**src/rtl/pipe_ctrl.sv**
```systemverilog
// Beta core pipeline control: bypass selects, load-use bubbles,
// data-memory wait sequencing with timeout, branch annul, stall counter.
module pipe_ctrl #(
  parameter int CNT_W       = 16,
  parameter int MEM_TIMEOUT = 255
) (
  input  logic             clk,
  input  logic             rst,
  input  logic [4:0]       rf_ra,
  input  logic [4:0]       rf_rb,
  input  logic             rf_ra_used,
  input  logic             rf_rb_used,
  input  logic [4:0]       alu_rc,
  input  logic             alu_we,
  input  logic             alu_is_ld,
  input  logic [4:0]       mem_rc,
  input  logic             mem_we,
  input  logic             mem_is_ld,
  input  logic [4:0]       wb_rc,
  input  logic             wb_we,
  input  logic             mem_req,
  input  logic             mem_ack,
  input  logic             br_taken,
  output logic             stall_if,
  output logic             stall_rf,
  output logic             stall_alu,
  output logic             stall_mem,
  output logic             annul_if,
  output logic             annul_rf,
  output logic             annul_mem,
  output logic [1:0]       byp_a_sel,
  output logic [1:0]       byp_b_sel,
  output logic             mem_err,
  output logic [CNT_W-1:0] stall_cnt
);

  typedef enum logic {
    S_RUN,
    S_WAIT
  } state_t;

  localparam logic [15:0] TMO = 16'(MEM_TIMEOUT);

  state_t           state_q, state_d;
  logic [15:0]      wcnt_q, wcnt_d;
  logic [CNT_W-1:0] scnt_q, scnt_d;

  logic mem_stall;
  logic err;
  logic a_alu, a_mem, a_wb;
  logic b_alu, b_mem, b_wb;
  logic lu_a, lu_b, load_use;
  logic [1:0] sel_a, sel_b;

  function automatic logic hit(
    input logic [4:0] r,
    input logic       used,
    input logic       we,
    input logic [4:0] rc
  );
    return used && we && (rc == r) && (r != 5'd31);
  endfunction

  assign a_alu = hit(rf_ra, rf_ra_used, alu_we, alu_rc);
  assign a_mem = hit(rf_ra, rf_ra_used, mem_we, mem_rc);
  assign a_wb  = hit(rf_ra, rf_ra_used, wb_we,  wb_rc);
  assign b_alu = hit(rf_rb, rf_rb_used, alu_we, alu_rc);
  assign b_mem = hit(rf_rb, rf_rb_used, mem_we, mem_rc);
  assign b_wb  = hit(rf_rb, rf_rb_used, wb_we,  wb_rc);

  assign lu_a = (a_alu && alu_is_ld) || (a_mem && mem_is_ld);
  assign lu_b = (b_alu && alu_is_ld) || (b_mem && mem_is_ld);
  assign load_use = lu_a || lu_b;

  // Youngest writer wins; a pending load there leaves the RF value.
  always_comb begin
    sel_a = 2'b00;
    if (a_alu)      sel_a = alu_is_ld ? 2'b00 : 2'b01;
    else if (a_mem) sel_a = mem_is_ld ? 2'b00 : 2'b10;
    else if (a_wb)  sel_a = 2'b11;
  end

  always_comb begin
    sel_b = 2'b00;
    if (b_alu)      sel_b = alu_is_ld ? 2'b00 : 2'b01;
    else if (b_mem) sel_b = mem_is_ld ? 2'b00 : 2'b10;
    else if (b_wb)  sel_b = 2'b11;
  end

  always_comb begin
    state_d   = state_q;
    wcnt_d    = wcnt_q;
    mem_stall = 1'b0;
    err       = 1'b0;
    unique case (state_q)
      S_RUN: begin
        if (mem_req && !mem_ack) begin
          mem_stall = 1'b1;
          state_d   = S_WAIT;
          wcnt_d    = 16'd1;
        end
      end
      S_WAIT: begin
        if (mem_ack) begin
          state_d = S_RUN;
          wcnt_d  = 16'd0;
        end else if (wcnt_q >= TMO) begin
          err     = 1'b1;
          state_d = S_RUN;
          wcnt_d  = 16'd0;
        end else begin
          mem_stall = 1'b1;
          wcnt_d    = wcnt_q + 16'd1;
        end
      end
      default: begin
        state_d = S_RUN;
        wcnt_d  = 16'd0;
      end
    endcase
  end

  // Memory stall holds the RF instruction rather than bubbling it.
  always_comb begin
    stall_if  = 1'b0;
    stall_rf  = 1'b0;
    stall_alu = 1'b0;
    stall_mem = 1'b0;
    annul_if  = 1'b0;
    annul_rf  = 1'b0;
    annul_mem = 1'b0;
    byp_a_sel = sel_a;
    byp_b_sel = sel_b;
    if (rst) begin
      annul_if  = 1'b1;
      annul_rf  = 1'b1;
      annul_mem = 1'b1;
      byp_a_sel = 2'b00;
      byp_b_sel = 2'b00;
    end else if (mem_stall) begin
      stall_if  = 1'b1;
      stall_rf  = 1'b1;
      stall_alu = 1'b1;
      stall_mem = 1'b1;
      annul_mem = 1'b1;
    end else if (load_use) begin
      stall_if = 1'b1;
      stall_rf = 1'b1;
      annul_rf = 1'b1;
    end else begin
      annul_if = br_taken;
    end
  end

  always_comb begin
    scnt_d = scnt_q;
    if (stall_if && !(&scnt_q)) begin
      scnt_d = scnt_q + 1'b1;
    end
  end

  always_ff @(posedge clk or posedge rst) begin
    if (rst) begin
      state_q <= S_RUN;
      wcnt_q  <= 16'd0;
      scnt_q  <= '0;
    end else begin
      state_q <= state_d;
      wcnt_q  <= wcnt_d;
      scnt_q  <= scnt_d;
    end
  end

  assign mem_err   = err && !rst;
  assign stall_cnt = scnt_q;

endmodule

```
**config.mk**
```make
export PLATFORM = ihp-sg13g2
export DESIGN_NAME = pipe_ctrl
export DESIGN_NICKNAME = d
export VERILOG_FILES = /design/src/rtl/pipe_ctrl.sv
export SDC_FILE = /design/constraint.sdc
export NUM_CORES = 1
export LEC_CHECK = 0
export ABC_AREA = 1
export BUFFER_PORTS_ARGS = -buffer_cell sg13g2_buf_2
export CAP_MARGIN = 20
export CORE_ASPECT_RATIO = 0.5
export CORE_MARGIN = 20
export CORE_UTILIZATION = 40
export CTS_CLUSTER_DIAMETER = 150
export DETAILED_ROUTE_END_ITERATION = 6
export PLACE_DENSITY_LB_ADDON = 0.08
export SETUP_SLACK_MARGIN = 0.15
export SLEW_MARGIN = 10
export SYNTH_ARGS = -nofsm -noshare
export SYNTH_HDL_FRONTEND = slang
export SYNTH_SLANG_ARGS = --single-unit
```
**constraint.sdc**
```tcl
create_clock -name clk -period 2.7 [get_ports clk]
set_input_delay 0.135 -clock clk [delete_from_list [all_inputs] [get_ports clk]]
set_output_delay 0.135 -clock clk [all_outputs]
set_load 0.01 [all_outputs]
```
Word level (Yosys, flattened, before mapping)
Index checks and enable logic that the tools add are counted.
{"block": "totals", "reg_bits": 33, "out_inout_bits": 28}
{"block": "classes", "mux": 32, "n_reduce_logical": 32, "order_cmp": 1, "eq_ne": 9, "n_addsub": 2, "bitwise_logic": 1}
{"operator": "two-way mux 16 bit", "count": 3}
{"operator": "adder 16 x 1 -> 16 bit (second input constant)", "count": 2}
{"operator": "case mux 16 bit (2 select lines)", "count": 1}
{"operator": "== test 5 bit", "count": 6}
{"operator": "logical AND 1 bit", "count": 25}
{"operator": "two-way mux 1 bit", "count": 18}
{"operator": "two-way mux 2 bit", "count": 9}
{"operator": "greater-or-equal comparator 16 x 8 -> 1 bit (second input constant)", "count": 1}
{"operator": "AND reduction 16 bit", "count": 1}
{"operator": "inequality test 5 bit (second input constant)", "count": 2}
{"operator": "zero test 1 bit", "count": 3}
{"operator": "logical OR 1 bit", "count": 3}
{"operator": "inequality test 2 bit (second input constant)", "count": 1}
{"operator": "case mux 1 bit (2 select lines)", "count": 1}
{"operator": "NOT 1 bit", "count": 1}

Logic depth before layout (Yosys ltp)
Gate-level depths: netlist (run 1).
{"block": "logic_depth", "depth_word": 10, "depth_mapped": 15, "ltp_nobuf": 14}

Worst setup path before layout (run 1)
OpenSTA, ideal clock, no wires.
{"block": "synth_timing", "path_kind": "register to register", "start": "register scnt_q[1] (netlist: stall_cnt[1])", "end": "register scnt_q[8] (netlist: stall_cnt[8])", "setup_ns": 0.119, "path_buffers": 1, "path_slack_ns": 1.207, "t_arrival_ns": 1.374, "path_stages_with_launch": 12, "path_cell_list": "dfrbpq_1 > nand2_2 > nor3_2 > nand3_1 > nor3_2 > nand3_1 > nor3_2 > nand3_1 > nand2_2 > buf_8 > nand2_2 > nand2_2"}
{"block": "synth_between", "elab_chain_cells": 3}
{"element": "start, declared", "line_no": "46", "text": "logic [CNT_W-1:0] scnt_q, scnt_d;"}
{"element": "start signal, assigned", "line_no": "170", "text": "scnt_q <= scnt_d;"}
{"element": "parallel branches: the longest is 3 deep, another holds adder 16 x 1 -> 16 bit"}
Parallel ways; which one is timed is not known.
A chain may end at the register's enable or synchronous reset.

Worst setup path in the final report (run 1)
{"block": "layout_timing", "start": "register scnt_q[1] (netlist: stall_cnt[1])", "end": "register scnt_q[12] (netlist: stall_cnt[12])"}
Same word-level chain as after synthesis.

==> results of run 1 <==
[metrics by stage]
| stage | area (µm²) | power [mW] | worst slack (ns) | utilization, % |
|---|---|---|---|---|
| floorplan | 3560 | 0.720 | 1.21 | - |
| global route | 4230 | 1.01 | 0.506 | 52.6 |
| CTS | 4230 | 0.966 | 0.704 | 52.6 |
| finish | 4230 | 0.956 | 0.725 | 52.6 |
| global placement | 4140 | 0.806 | 0.852 | 51.5 |
| detailed placement | 4140 | 0.811 | 0.744 | 51.5 |
[state kept, by name, indices dropped and copies added (netlist names)]
register,count
stall_cnt,16
state_q,1
wcnt_q,8
[layer usage]
| layer | part of all wire, % | global-route usage [%] | vias to the layer above |
|---|---|---|---|
| Metal1 | - | - | 1104 |
| Metal2 | 50 | 13.5 | 875 |
| Metal3 | 49 | 10.4 | 19 |
| Metal4 | 1.1 | 0 | 0 |
| Metal5 | 0 | 0 | - |
[cell type report]
type,instances,area (µm²),share of cell area (%)
flip-flops and latches,25,1220,28.9
multi-input cells,221,2060,48.6
clock buffers,5,72.6,1.72
clock inverters,3,16.3,0.386
inverters,41,223,5.27
repair buffers,72,639,15.1
[path summary, 6_finish.rpt]
kind                                    from       endpoint  slack (ns)  cells past startpoint
worst max-delay path            stall_cnt[1]  stall_cnt[12]        0.73                     11
worst min-delay path                 mem_req        state_q        0.15                      3
worst max register to register  stall_cnt[1]  stall_cnt[12]        0.73                     11
worst min register to register       state_q      wcnt_q[0]        0.30                      1
max in group asynchronous                rst      wcnt_q[1]        1.93                      4
min in group asynchronous                rst  stall_cnt[15]        0.46                      3
[cells in the final DEF, fill, tap and decap left out, types with 5 or more instances in the layout]
cell      instances
nor3_1           12
o21ai_1           9
inv_1            44
nand2_2          21
buf_4             5
a21oi_1          17
nor2_1           42
buf_1             8
nand2_1          45
nand3_1          29
xnor2_1          16
buf_2            64
dfrbpq_1         25
nand2b_1          5
[critical path: cells and delay by family (launching register included)]
| family | cells | cell delay (ns) |
|---|---|---|
| buf+inv | 1 | 0.23 |
| flops | 1 | 0.26 |
| simple gates | 10 | 1.36 |
[power by group through the flow]
stage                     Clock (mW)  Sequential (mW)  Combinational (mW)
final                          0.155            0.599               0.202
after global routing           0.174            0.606               0.228
after CTS                      0.161            0.599               0.206
after detailed placement           0            0.606               0.205
after global placement             0            0.604               0.202
after floorplan                    0            0.607               0.113
[logic make-up after synthesis]
kind of cell           after synthesis
AO/OA/AOI/OAI                       31
XOR/XNOR                            20
buffers and inverters               46
flip-flops                          25
AND/OR/NAND/NOR                    170
==> metrics, run 1 <==
Setup TNS=0 ns; Rows=16; worst vdd ir=between 2 and 2.5 mV; TritonRoute pass-1 iters=4; Switching Fraction=about a quarter; clk slew on worst S/H paths=approximately 0.050 ns; vias=~2000; commonest cells in the netlist=45 x nand2_1, 42 x nor2_1, 41 x inv_1, 29 x nand3_1, 25 x dfrbpq_1; Avg Cell Area, Syn=around 12 µm²; DP HPWL=6640 µm; post-route insts no fill=about 370; initial antenna violation count=0; relative slew slack=just under 90%; Pwr Density=~230 nW/µm²; Reg power frac=roughly 63%; final wirelength=slightly below 8000 µm; max-fanout violation count=0; Leakage=250 nW; RSZ-0062 raised after global routing=no; Synth Warn #=1; n_taps=0; Logic pwr share=about a fifth; DRC=0; Post-CTS Resized=0; Metal3 wire len=a little under 4000 µm; Final ANT Viol Nets=0; clock skew=roughly 0.0069 ns; Hold Slack=approximately 0.15 ns; routed len/inst=21.4 µm; WL Metal4=slightly below 90 µm; complex-gate fraction of the synthesized area=8.35%; final hold vios=0; # Max-Cap Violations=0; largest net degree at the start of global routing=9; total CTS buffers=5; Max H-tree Level=2; IO Count=between 60 and 70; clock network power share=between 15 and 20%; Layout fillers=just over 500; Synthesized Nets=329; Area contributors post-synth=dfrbpq_1 34%, nand2_1 9.2%, nor2_1 8.6%; CTS Buffer Depth=2; Inserted Diodes=0; vias in the first global route=roughly 2100; CP max stage cell=nand3_1; Tcrit/Tclk final=between 70% and 80%; main combinational cell family by area after synthesis=simple AND/OR/NAND/NOR gates; fmax=0.506 GHz; CTS tree=built; mux contribution to synthesized area=0%; final setup violation count=0; first-pass GRT wire length=roughly 13000 µm; GPL Wtd Cong=~0.58; Via density=approximately 5.4; Final Max Slew Viols=0; crit end category=register; crit path kind=reg -> reg; total gr overflow=0; Req. time, crit path=2.77 ns; Root Driver=buf_4; number of DRC markers in iteration 0=110; Die W=approximately 170 µm; postcts setup bufs=0; area grow syn2layout=18.7%; top cell type's share of synthesized area=between 30% and 40%; CP peak stage delay=roughly 0.28 ns; Die H=107 µm; Die Area=about 19000 µm²; most numerous cell in the Yosys netlist=nand2_1; CTS Sinks=25; placed cells=~360; Worst-Skew Late Latency=0.20 ns; register area share after synthesis=about a third; Setup crit start kind=register; gate count of the mapped netlist=roughly 290; share of layout cells above drive strength 1=25.3%; worst slew pin tran=between 0.2 and 0.3 ns; Syn Std Cell Area=3560 µm²; Hold Path Class=in -> reg; CP Max Fanout=7; hold_buf cts=0; Synth Flop Type=dfrbpq_1; NetSw=roughly 0.23 mW; #FFs+latches synth=25; Initial Util=about 44%; XOR/XNOR Fraction of Synth Area=roughly 8.1%; Cell variety after synth=24; fin crit period=between 1.5 and 2 ns; wl on Metal2=approximately 3900 µm; CP cell instances=nand2_2, nor3_2, nand3_1, nor3_2, nand3_1, nor3_2, nand3_1, nand2_2, buf_1, nor2_1, nor2_1; area leader, netlist=dfrbpq_1; Pint=slightly above 0.7 mW; GRT Overall Usage=around 6%; layout net count=403; Simple-Gate Fraction of Synth Area=between 40% and 50%; outcome=completed; # port buffers=64; CORE AREA=slightly above 8000 µm²; Arrival @ worst endpoint=between 2 and 2.5 ns
Power figures use the tool's default switching activity.
==> run 2, diff against run 1 <==
==> constraint.sdc (replaced) <==
create_clock -name clk -period 1.7 [get_ports clk]
set_input_delay 0.085 -clock clk [delete_from_list [all_inputs] [get_ports clk]]
set_output_delay 0.085 -clock clk [all_outputs]
set_load 0.01 [all_outputs]
==> metrics, run 2 (same netlist as run 1, synthesis figures left out) <==
outcome=completed; total CTS buffers=5 (unchanged); commonest non-fill, non-tap cell in the layout=buf_2; RSZ-0062 raised after global routing=yes; Rows=16 (unchanged); vias=2150 (+7.6%); fin crit period=approximately 1.5 ns; CORE AREA=8040 µm² (unchanged); hold_buf cts=0 (unchanged); relative slew slack=90.2% (+0.70 points); Req. time, crit path=1.62 ns (-1.15 ns); DP HPWL=6900 µm (+3.9%); Die W=173 µm (unchanged); worst vdd ir=6.77 mV (+190%); Initial Util=44.3% (unchanged); DRC=0 (unchanged); commonest non-fill, non-tap cells in the layout=69 x buf_2, 44 x nand2_1, 43 x inv_1; Setup TNS=0 ns (unchanged); Metal3 wire len=3910 µm (+1.3%); GPL Wtd Cong=0.584 (+0.14%); final hold vios=0 (unchanged); CTS tree=built; setup ws final=0.205 ns (-0.520 ns); vias in the first global route=2112 (-0.80%); TritonRoute pass-1 iters=4 (unchanged); wl on Metal2=4170 µm (+6.5%); # port buffers=64 (unchanged); share of layout cells above drive strength 1=29.0% (+3.6 points); Final Max Slew Viols=0 (unchanged); Pwr Density=351 nW/µm² (+55%); GRT Overall Usage=6.12% (+0.26 points); WL Metal4=299 µm (+240%); Layout fillers=475 (-7.8%); Largest register FFs=16 (unchanged); layout net count=426 (+5.7%); Die H=107 µm (unchanged); clock skew=0.00545 ns (-0.00142 ns); # Max-Cap Violations=0 (unchanged); Via density=5.51 (+1.3%); Tcrit/Tclk final=about 90%; initial antenna violation count=0 (unchanged); total gr overflow=0 (unchanged); Worst-Skew Late Latency=0.20 ns (about the same); Die Area=18500 µm² (unchanged); Max H-tree Level=2 (unchanged); Hold Path Class=in -> reg; Root Driver=buf_4; Final Total Pwr=1.56 mW (+64%); number of DRC markers in iteration 0=185 (+68%); final wirelength=8370 µm (+6.6%); Inserted Diodes=0 (unchanged); CTS Sinks=25 (unchanged); crit path kind=reg -> out; final setup violation count=0 (unchanged); worst slew pin tran=0.246 ns (-0.0175 ns); first-pass GRT wire length=13000 µm (+2.0%); largest net degree at the start of global routing=9 (unchanged); max-fanout violation count=0 (unchanged); clk slew on worst S/H paths=0.05 ns (about the same); pre-CTS setup slack=0.0598 ns (-0.684 ns); crit end category=output port; CTS Buffer Depth=2 (unchanged); area grow syn2layout=25.3%; Leakage=243 nW (-2.8%); IO Count=65 (unchanged); fmax=about 0.67 GHz; Final ANT Viol Nets=0 (unchanged); n_taps=0 (unchanged); fin util=55.5% (+2.9 points); CP Max Fanout=6 (-1); Arrival @ worst endpoint=1.41 ns (-0.64 ns); Setup crit start kind=register; routed len/inst=21.5 µm (+0.28%)
-- run 2: cell count changes in the layout (fill, tap and decap cells not counted), sizes merged --
cell / previous run / this run
buf: 77 / 100
-- run 2: final timing paths --
path                               from            end  slack [ns]  cells past startpoint
setup / recovery              wcnt_q[0]       stall_if        0.20                     11
hold / removal                  mem_req        state_q         0.1                      3
setup reg to reg           stall_cnt[0]   stall_cnt[0]        0.27                     11
hold reg to reg               wcnt_q[5]      wcnt_q[5]        0.31                      2
max in group asynchronous           rst   stall_cnt[0]        0.97                      4
min in group asynchronous           rst  stall_cnt[13]        0.41                      3
-- run 2: area by class of cell --
cell class                      count  area [µm²]  area share [%]
Clock inverter                      3        16.3           0.366
Multi-Input combinational cell    221        2080            46.5
Sequential cell                    25        1240            27.8
Timing Repair Buffer               95         831            18.6
Clock buffer                        5        72.6            1.63
Inverter                           41         225            5.04
-- run 2: critical path: stages, from the launching register on --
cell and delay (ns):
dfrbpq_2 0.20, nand3_1 0.12, nor2_2 0.09, nand3_1 0.13
nand2_1 0.07, nand2_1 0.07, inv_1 0.06, nand3_1 0.14
nand2_2 0.08, inv_2 0.05, buf_2 0.11, buf_2 0.09
-- run 2: per-stage QoR --
stage / cell area (µm²) / hold WS (ns) / std cells
after floorplan: 3560 / 0.207 / 292
after global placement: 4200 / 0.281 / 365
after detailed placement: 4200 / 0.293 / 365
after CTS: 4310 / 0.0876 / 375
after global routing: 4460 / 0.0873 / 390
final: 4460 / 0.0999 / 390
-- run 2: power by group --
part	total (mW)	internal, mW	switching (mW)
sequential	0.959	0.903	0.0562
combinational	0.361	0.171	0.190
clock	0.245	0.114	0.130
total	1.56	1.19	0.377
-- run 2: repair_timing --
item | 4_1_cts | 5_1_grt
setup endpoints to repair | 9 | 19
pin swaps | 1 | 6
setup buffers | 2 | 15
resized for setup | 4 | 14
-- run 2: per-layer routing --
metal	part of all wire, %	global-route usage (%)
Metal2	50	15.3
Metal3	47	9.95
Metal4	3.6	0
Metal5	0	0
==> run 3, diff against run 2 <==
--- a/config.mk
+++ b/config.mk
@@ -13,7 +13,8 @@
 export CORE_UTILIZATION = 40
 export CTS_CLUSTER_DIAMETER = 150
 export DETAILED_ROUTE_END_ITERATION = 6
-export PLACE_DENSITY_LB_ADDON = 0.08
+export HOLD_SLACK_MARGIN = 0.12
+export PLACE_DENSITY = 0.67
 export SETUP_SLACK_MARGIN = 0.15
 export SLEW_MARGIN = 10
 export SYNTH_ARGS = -nofsm -noshare
==> constraint.sdc (replaced) <==
create_clock -name clk -period 1.7 [get_ports clk]
set_input_delay 0.085 -clock clk [delete_from_list [all_inputs] [get_ports clk]]
set_output_delay 0.085 -clock clk [all_outputs]
set_load 0.005 [all_outputs]
==> metrics, run 3 (same netlist as run 1, synthesis figures left out) <==
most used cell, CP=nand2_2; Initial Util=44.3% (unchanged); Inserted Diodes=0 (unchanged); fmax=0.672 GHz (+0.42%); Root Driver=buf_4; CTS Sinks=25 (unchanged); total CTS buffers=5 (unchanged); worst slew pin tran=0.233 ns (-0.0131 ns); final wirelength=8510 µm (+1.7%); share of layout cells above drive strength 1=29.3% (+0.32 points); total gr overflow=0 (unchanged); CP max stage cell=dfrbpq_2; Largest register FFs=16 (unchanged); vias in the first global route=2241 (+6.1%); CP peak stage delay=0.21 ns (about the same); n_taps=0 (unchanged); CP Max Fanout=4 (-2); commonest non-fill, non-tap cell in the layout=buf_2; outcome=completed; Pwr Density=346 nW/µm² (-1.2%); Arrival @ worst endpoint=1.57 ns (+0.16 ns); Bufs and invs on worst path=2 (-2); number of DRC markers in iteration 0=115 (-38%); routed len/inst=21.5 µm (+0.13%); DRC=0 (unchanged); vias=2198 (+2.2%); Worst-Skew Late Latency=0.20 ns (about the same); worst vdd ir=8.86 mV (+31%); Req. time, crit path=1.78 ns (+0.16 ns); setup ws final=0.211 ns (+0.00632 ns); CTS Buffer Depth=2 (unchanged); CORE AREA=8040 µm² (unchanged); area grow syn2layout=27.6%; final hold vios=0 (unchanged); Die Area=18500 µm² (unchanged); crit end category=register; largest net degree at the start of global routing=9 (unchanged); # port buffers=64 (unchanged); clk slew on worst S/H paths=0.05 ns (about the same); Die H=107 µm (unchanged); commonest non-fill, non-tap cells in the layout=66 x buf_2, 42 x inv_1, 40 x nand2_1; layout net count=432 (+1.4%); RSZ-0062 raised after global routing=yes; CP cell instances=nand2_2, nor3_2, nand3_1, nor3_2, nand3_1, nor3_2, nand3_1, buf_1, nand2_2, buf_2, nand2_2, nand2_2; crit-path leading delay family=simple AND/OR/NAND/NOR gates; IO Count=65 (unchanged); Final ANT Viol Nets=0 (unchanged); fin crit period=1.49 ns (-0.00632 ns); Max H-tree Level=2 (unchanged); Setup crit start kind=register; relative slew slack=90.7% (+0.52 points); GRT Overall Usage=6.26% (+0.14 points); Setup TNS=0 ns (unchanged); max-fanout violation count=0 (unchanged); Hold Path Class=in -> reg; GPL Wtd Cong=0.589 (+0.84%); Final Total Pwr=1.57 mW (+0.63%); Tcrit/Tclk final=87.6% (-0.37 points); post-route insts no fill=396 (+1.5%); DP HPWL=6920 µm (+0.21%); Layout fillers=480 (+1.1%); initial antenna violation count=0 (unchanged); Hold Slack=0.158 ns (+0.0582 ns); clock skew=0.00375 ns (-0.00170 ns); Final Max Slew Viols=0 (unchanged); Via density=5.55 (+0.68%); crit path kind=reg -> reg; first-pass GRT wire length=13500 µm (+4.5%); # Max-Cap Violations=0 (unchanged); pre-CTS setup slack=0.0228 ns (-0.0370 ns); TritonRoute pass-1 iters=4 (unchanged); final setup violation count=0 (unchanged); Leakage=238 nW (-1.8%); CTS tree=built; Rows=16 (unchanged); placed cells=365 (unchanged); Die W=173 µm (unchanged)
==> run 3: changes by cell type in the layout (fill, tap and decap cells not counted), moves of 2 or more <==
cell | before | now
buf_1 | 25 | 31
buf_2 | 69 | 66
dfrbpq_1 | 16 | 18
dfrbpq_2 | 9 | 7
nand2_1 | 44 | 40
nand2_2 | 22 | 26
nor2_1 | 41 | 39
nor2_2 | 1 | 3
==> run 3: layout make-up <==
cell class / instances / area, µm² / share of cell area [%]
clock buffers: 5 / 72.6 / 1.60
flip-flops and latches: 25 / 1240 / 27.2
clock inverters: 3 / 16.3 / 0.359
repair buffers: 101 / 902 / 19.8
multi-input cells: 221 / 2090 / 46.0
inverters: 41 / 227 / 4.99
==> run 3: final timing paths <==
| check | start | end | slack, ns | cells after the start |
|---|---|---|---|---|
| setup reg to reg | stall_cnt[0] | stall_cnt[8] | 0.21 | 12 |
| min in group asynchronous | rst | wcnt_q[0] | 0.49 | 4 |
| hold reg to reg | wcnt_q[5] | wcnt_q[5] | 0.30 | 2 |
| hold / removal | mem_ack | wcnt_q[6] | 0.16 | 4 |
| setup / recovery | stall_cnt[0] | stall_cnt[8] | 0.21 | 12 |
| max in group asynchronous | rst | wcnt_q[1] | 0.91 | 5 |
==> run 3: power by group <==
group          switching (mW)  internal, mW  total [mW]
Clock                   0.133         0.114       0.247
Combinational           0.194         0.177       0.371
Sequential             0.0545         0.902       0.957
Total                   0.381          1.19        1.57
==> run 3: through the flow <==
stage | util, % | instance area (µm²)
after CTS | 54.1 | 4350
after global routing | 56.5 | 4550
after detailed placement | 52.3 | 4200
final | 56.5 | 4550
after floorplan | - | 3560
after global placement | 52.3 | 4200
==> run 3: timing repair <==
item                       4_1_cts  5_1_grt
pin swaps                        4       10
gates resized for setup          6       17
hold buffers                     1        0
hold endpoints to repair         1        0
gates cloned                     0        0
setup buffers                    4       18
setup endpoints to repair       14       19
==> run 3: tightest hold or removal path, delay by kind of cell <==
| kind | cells | cell delay, ns |
|---|---|---|
| buf+inv | 1 | 0.07 |
| compound gates | 1 | 0.05 |
| simple gates | 2 | 0.11 |
==> run 3: layer usage <==
layer,share of wire [%],track usage (%),routed length [µm],vias to the layer above
Metal5,0,0,0,-
Metal4,1.5,0,126,0
Metal3,47,10.3,3970,41
Metal2,52,15.6,4420,994
Metal1,-,-,-,1163
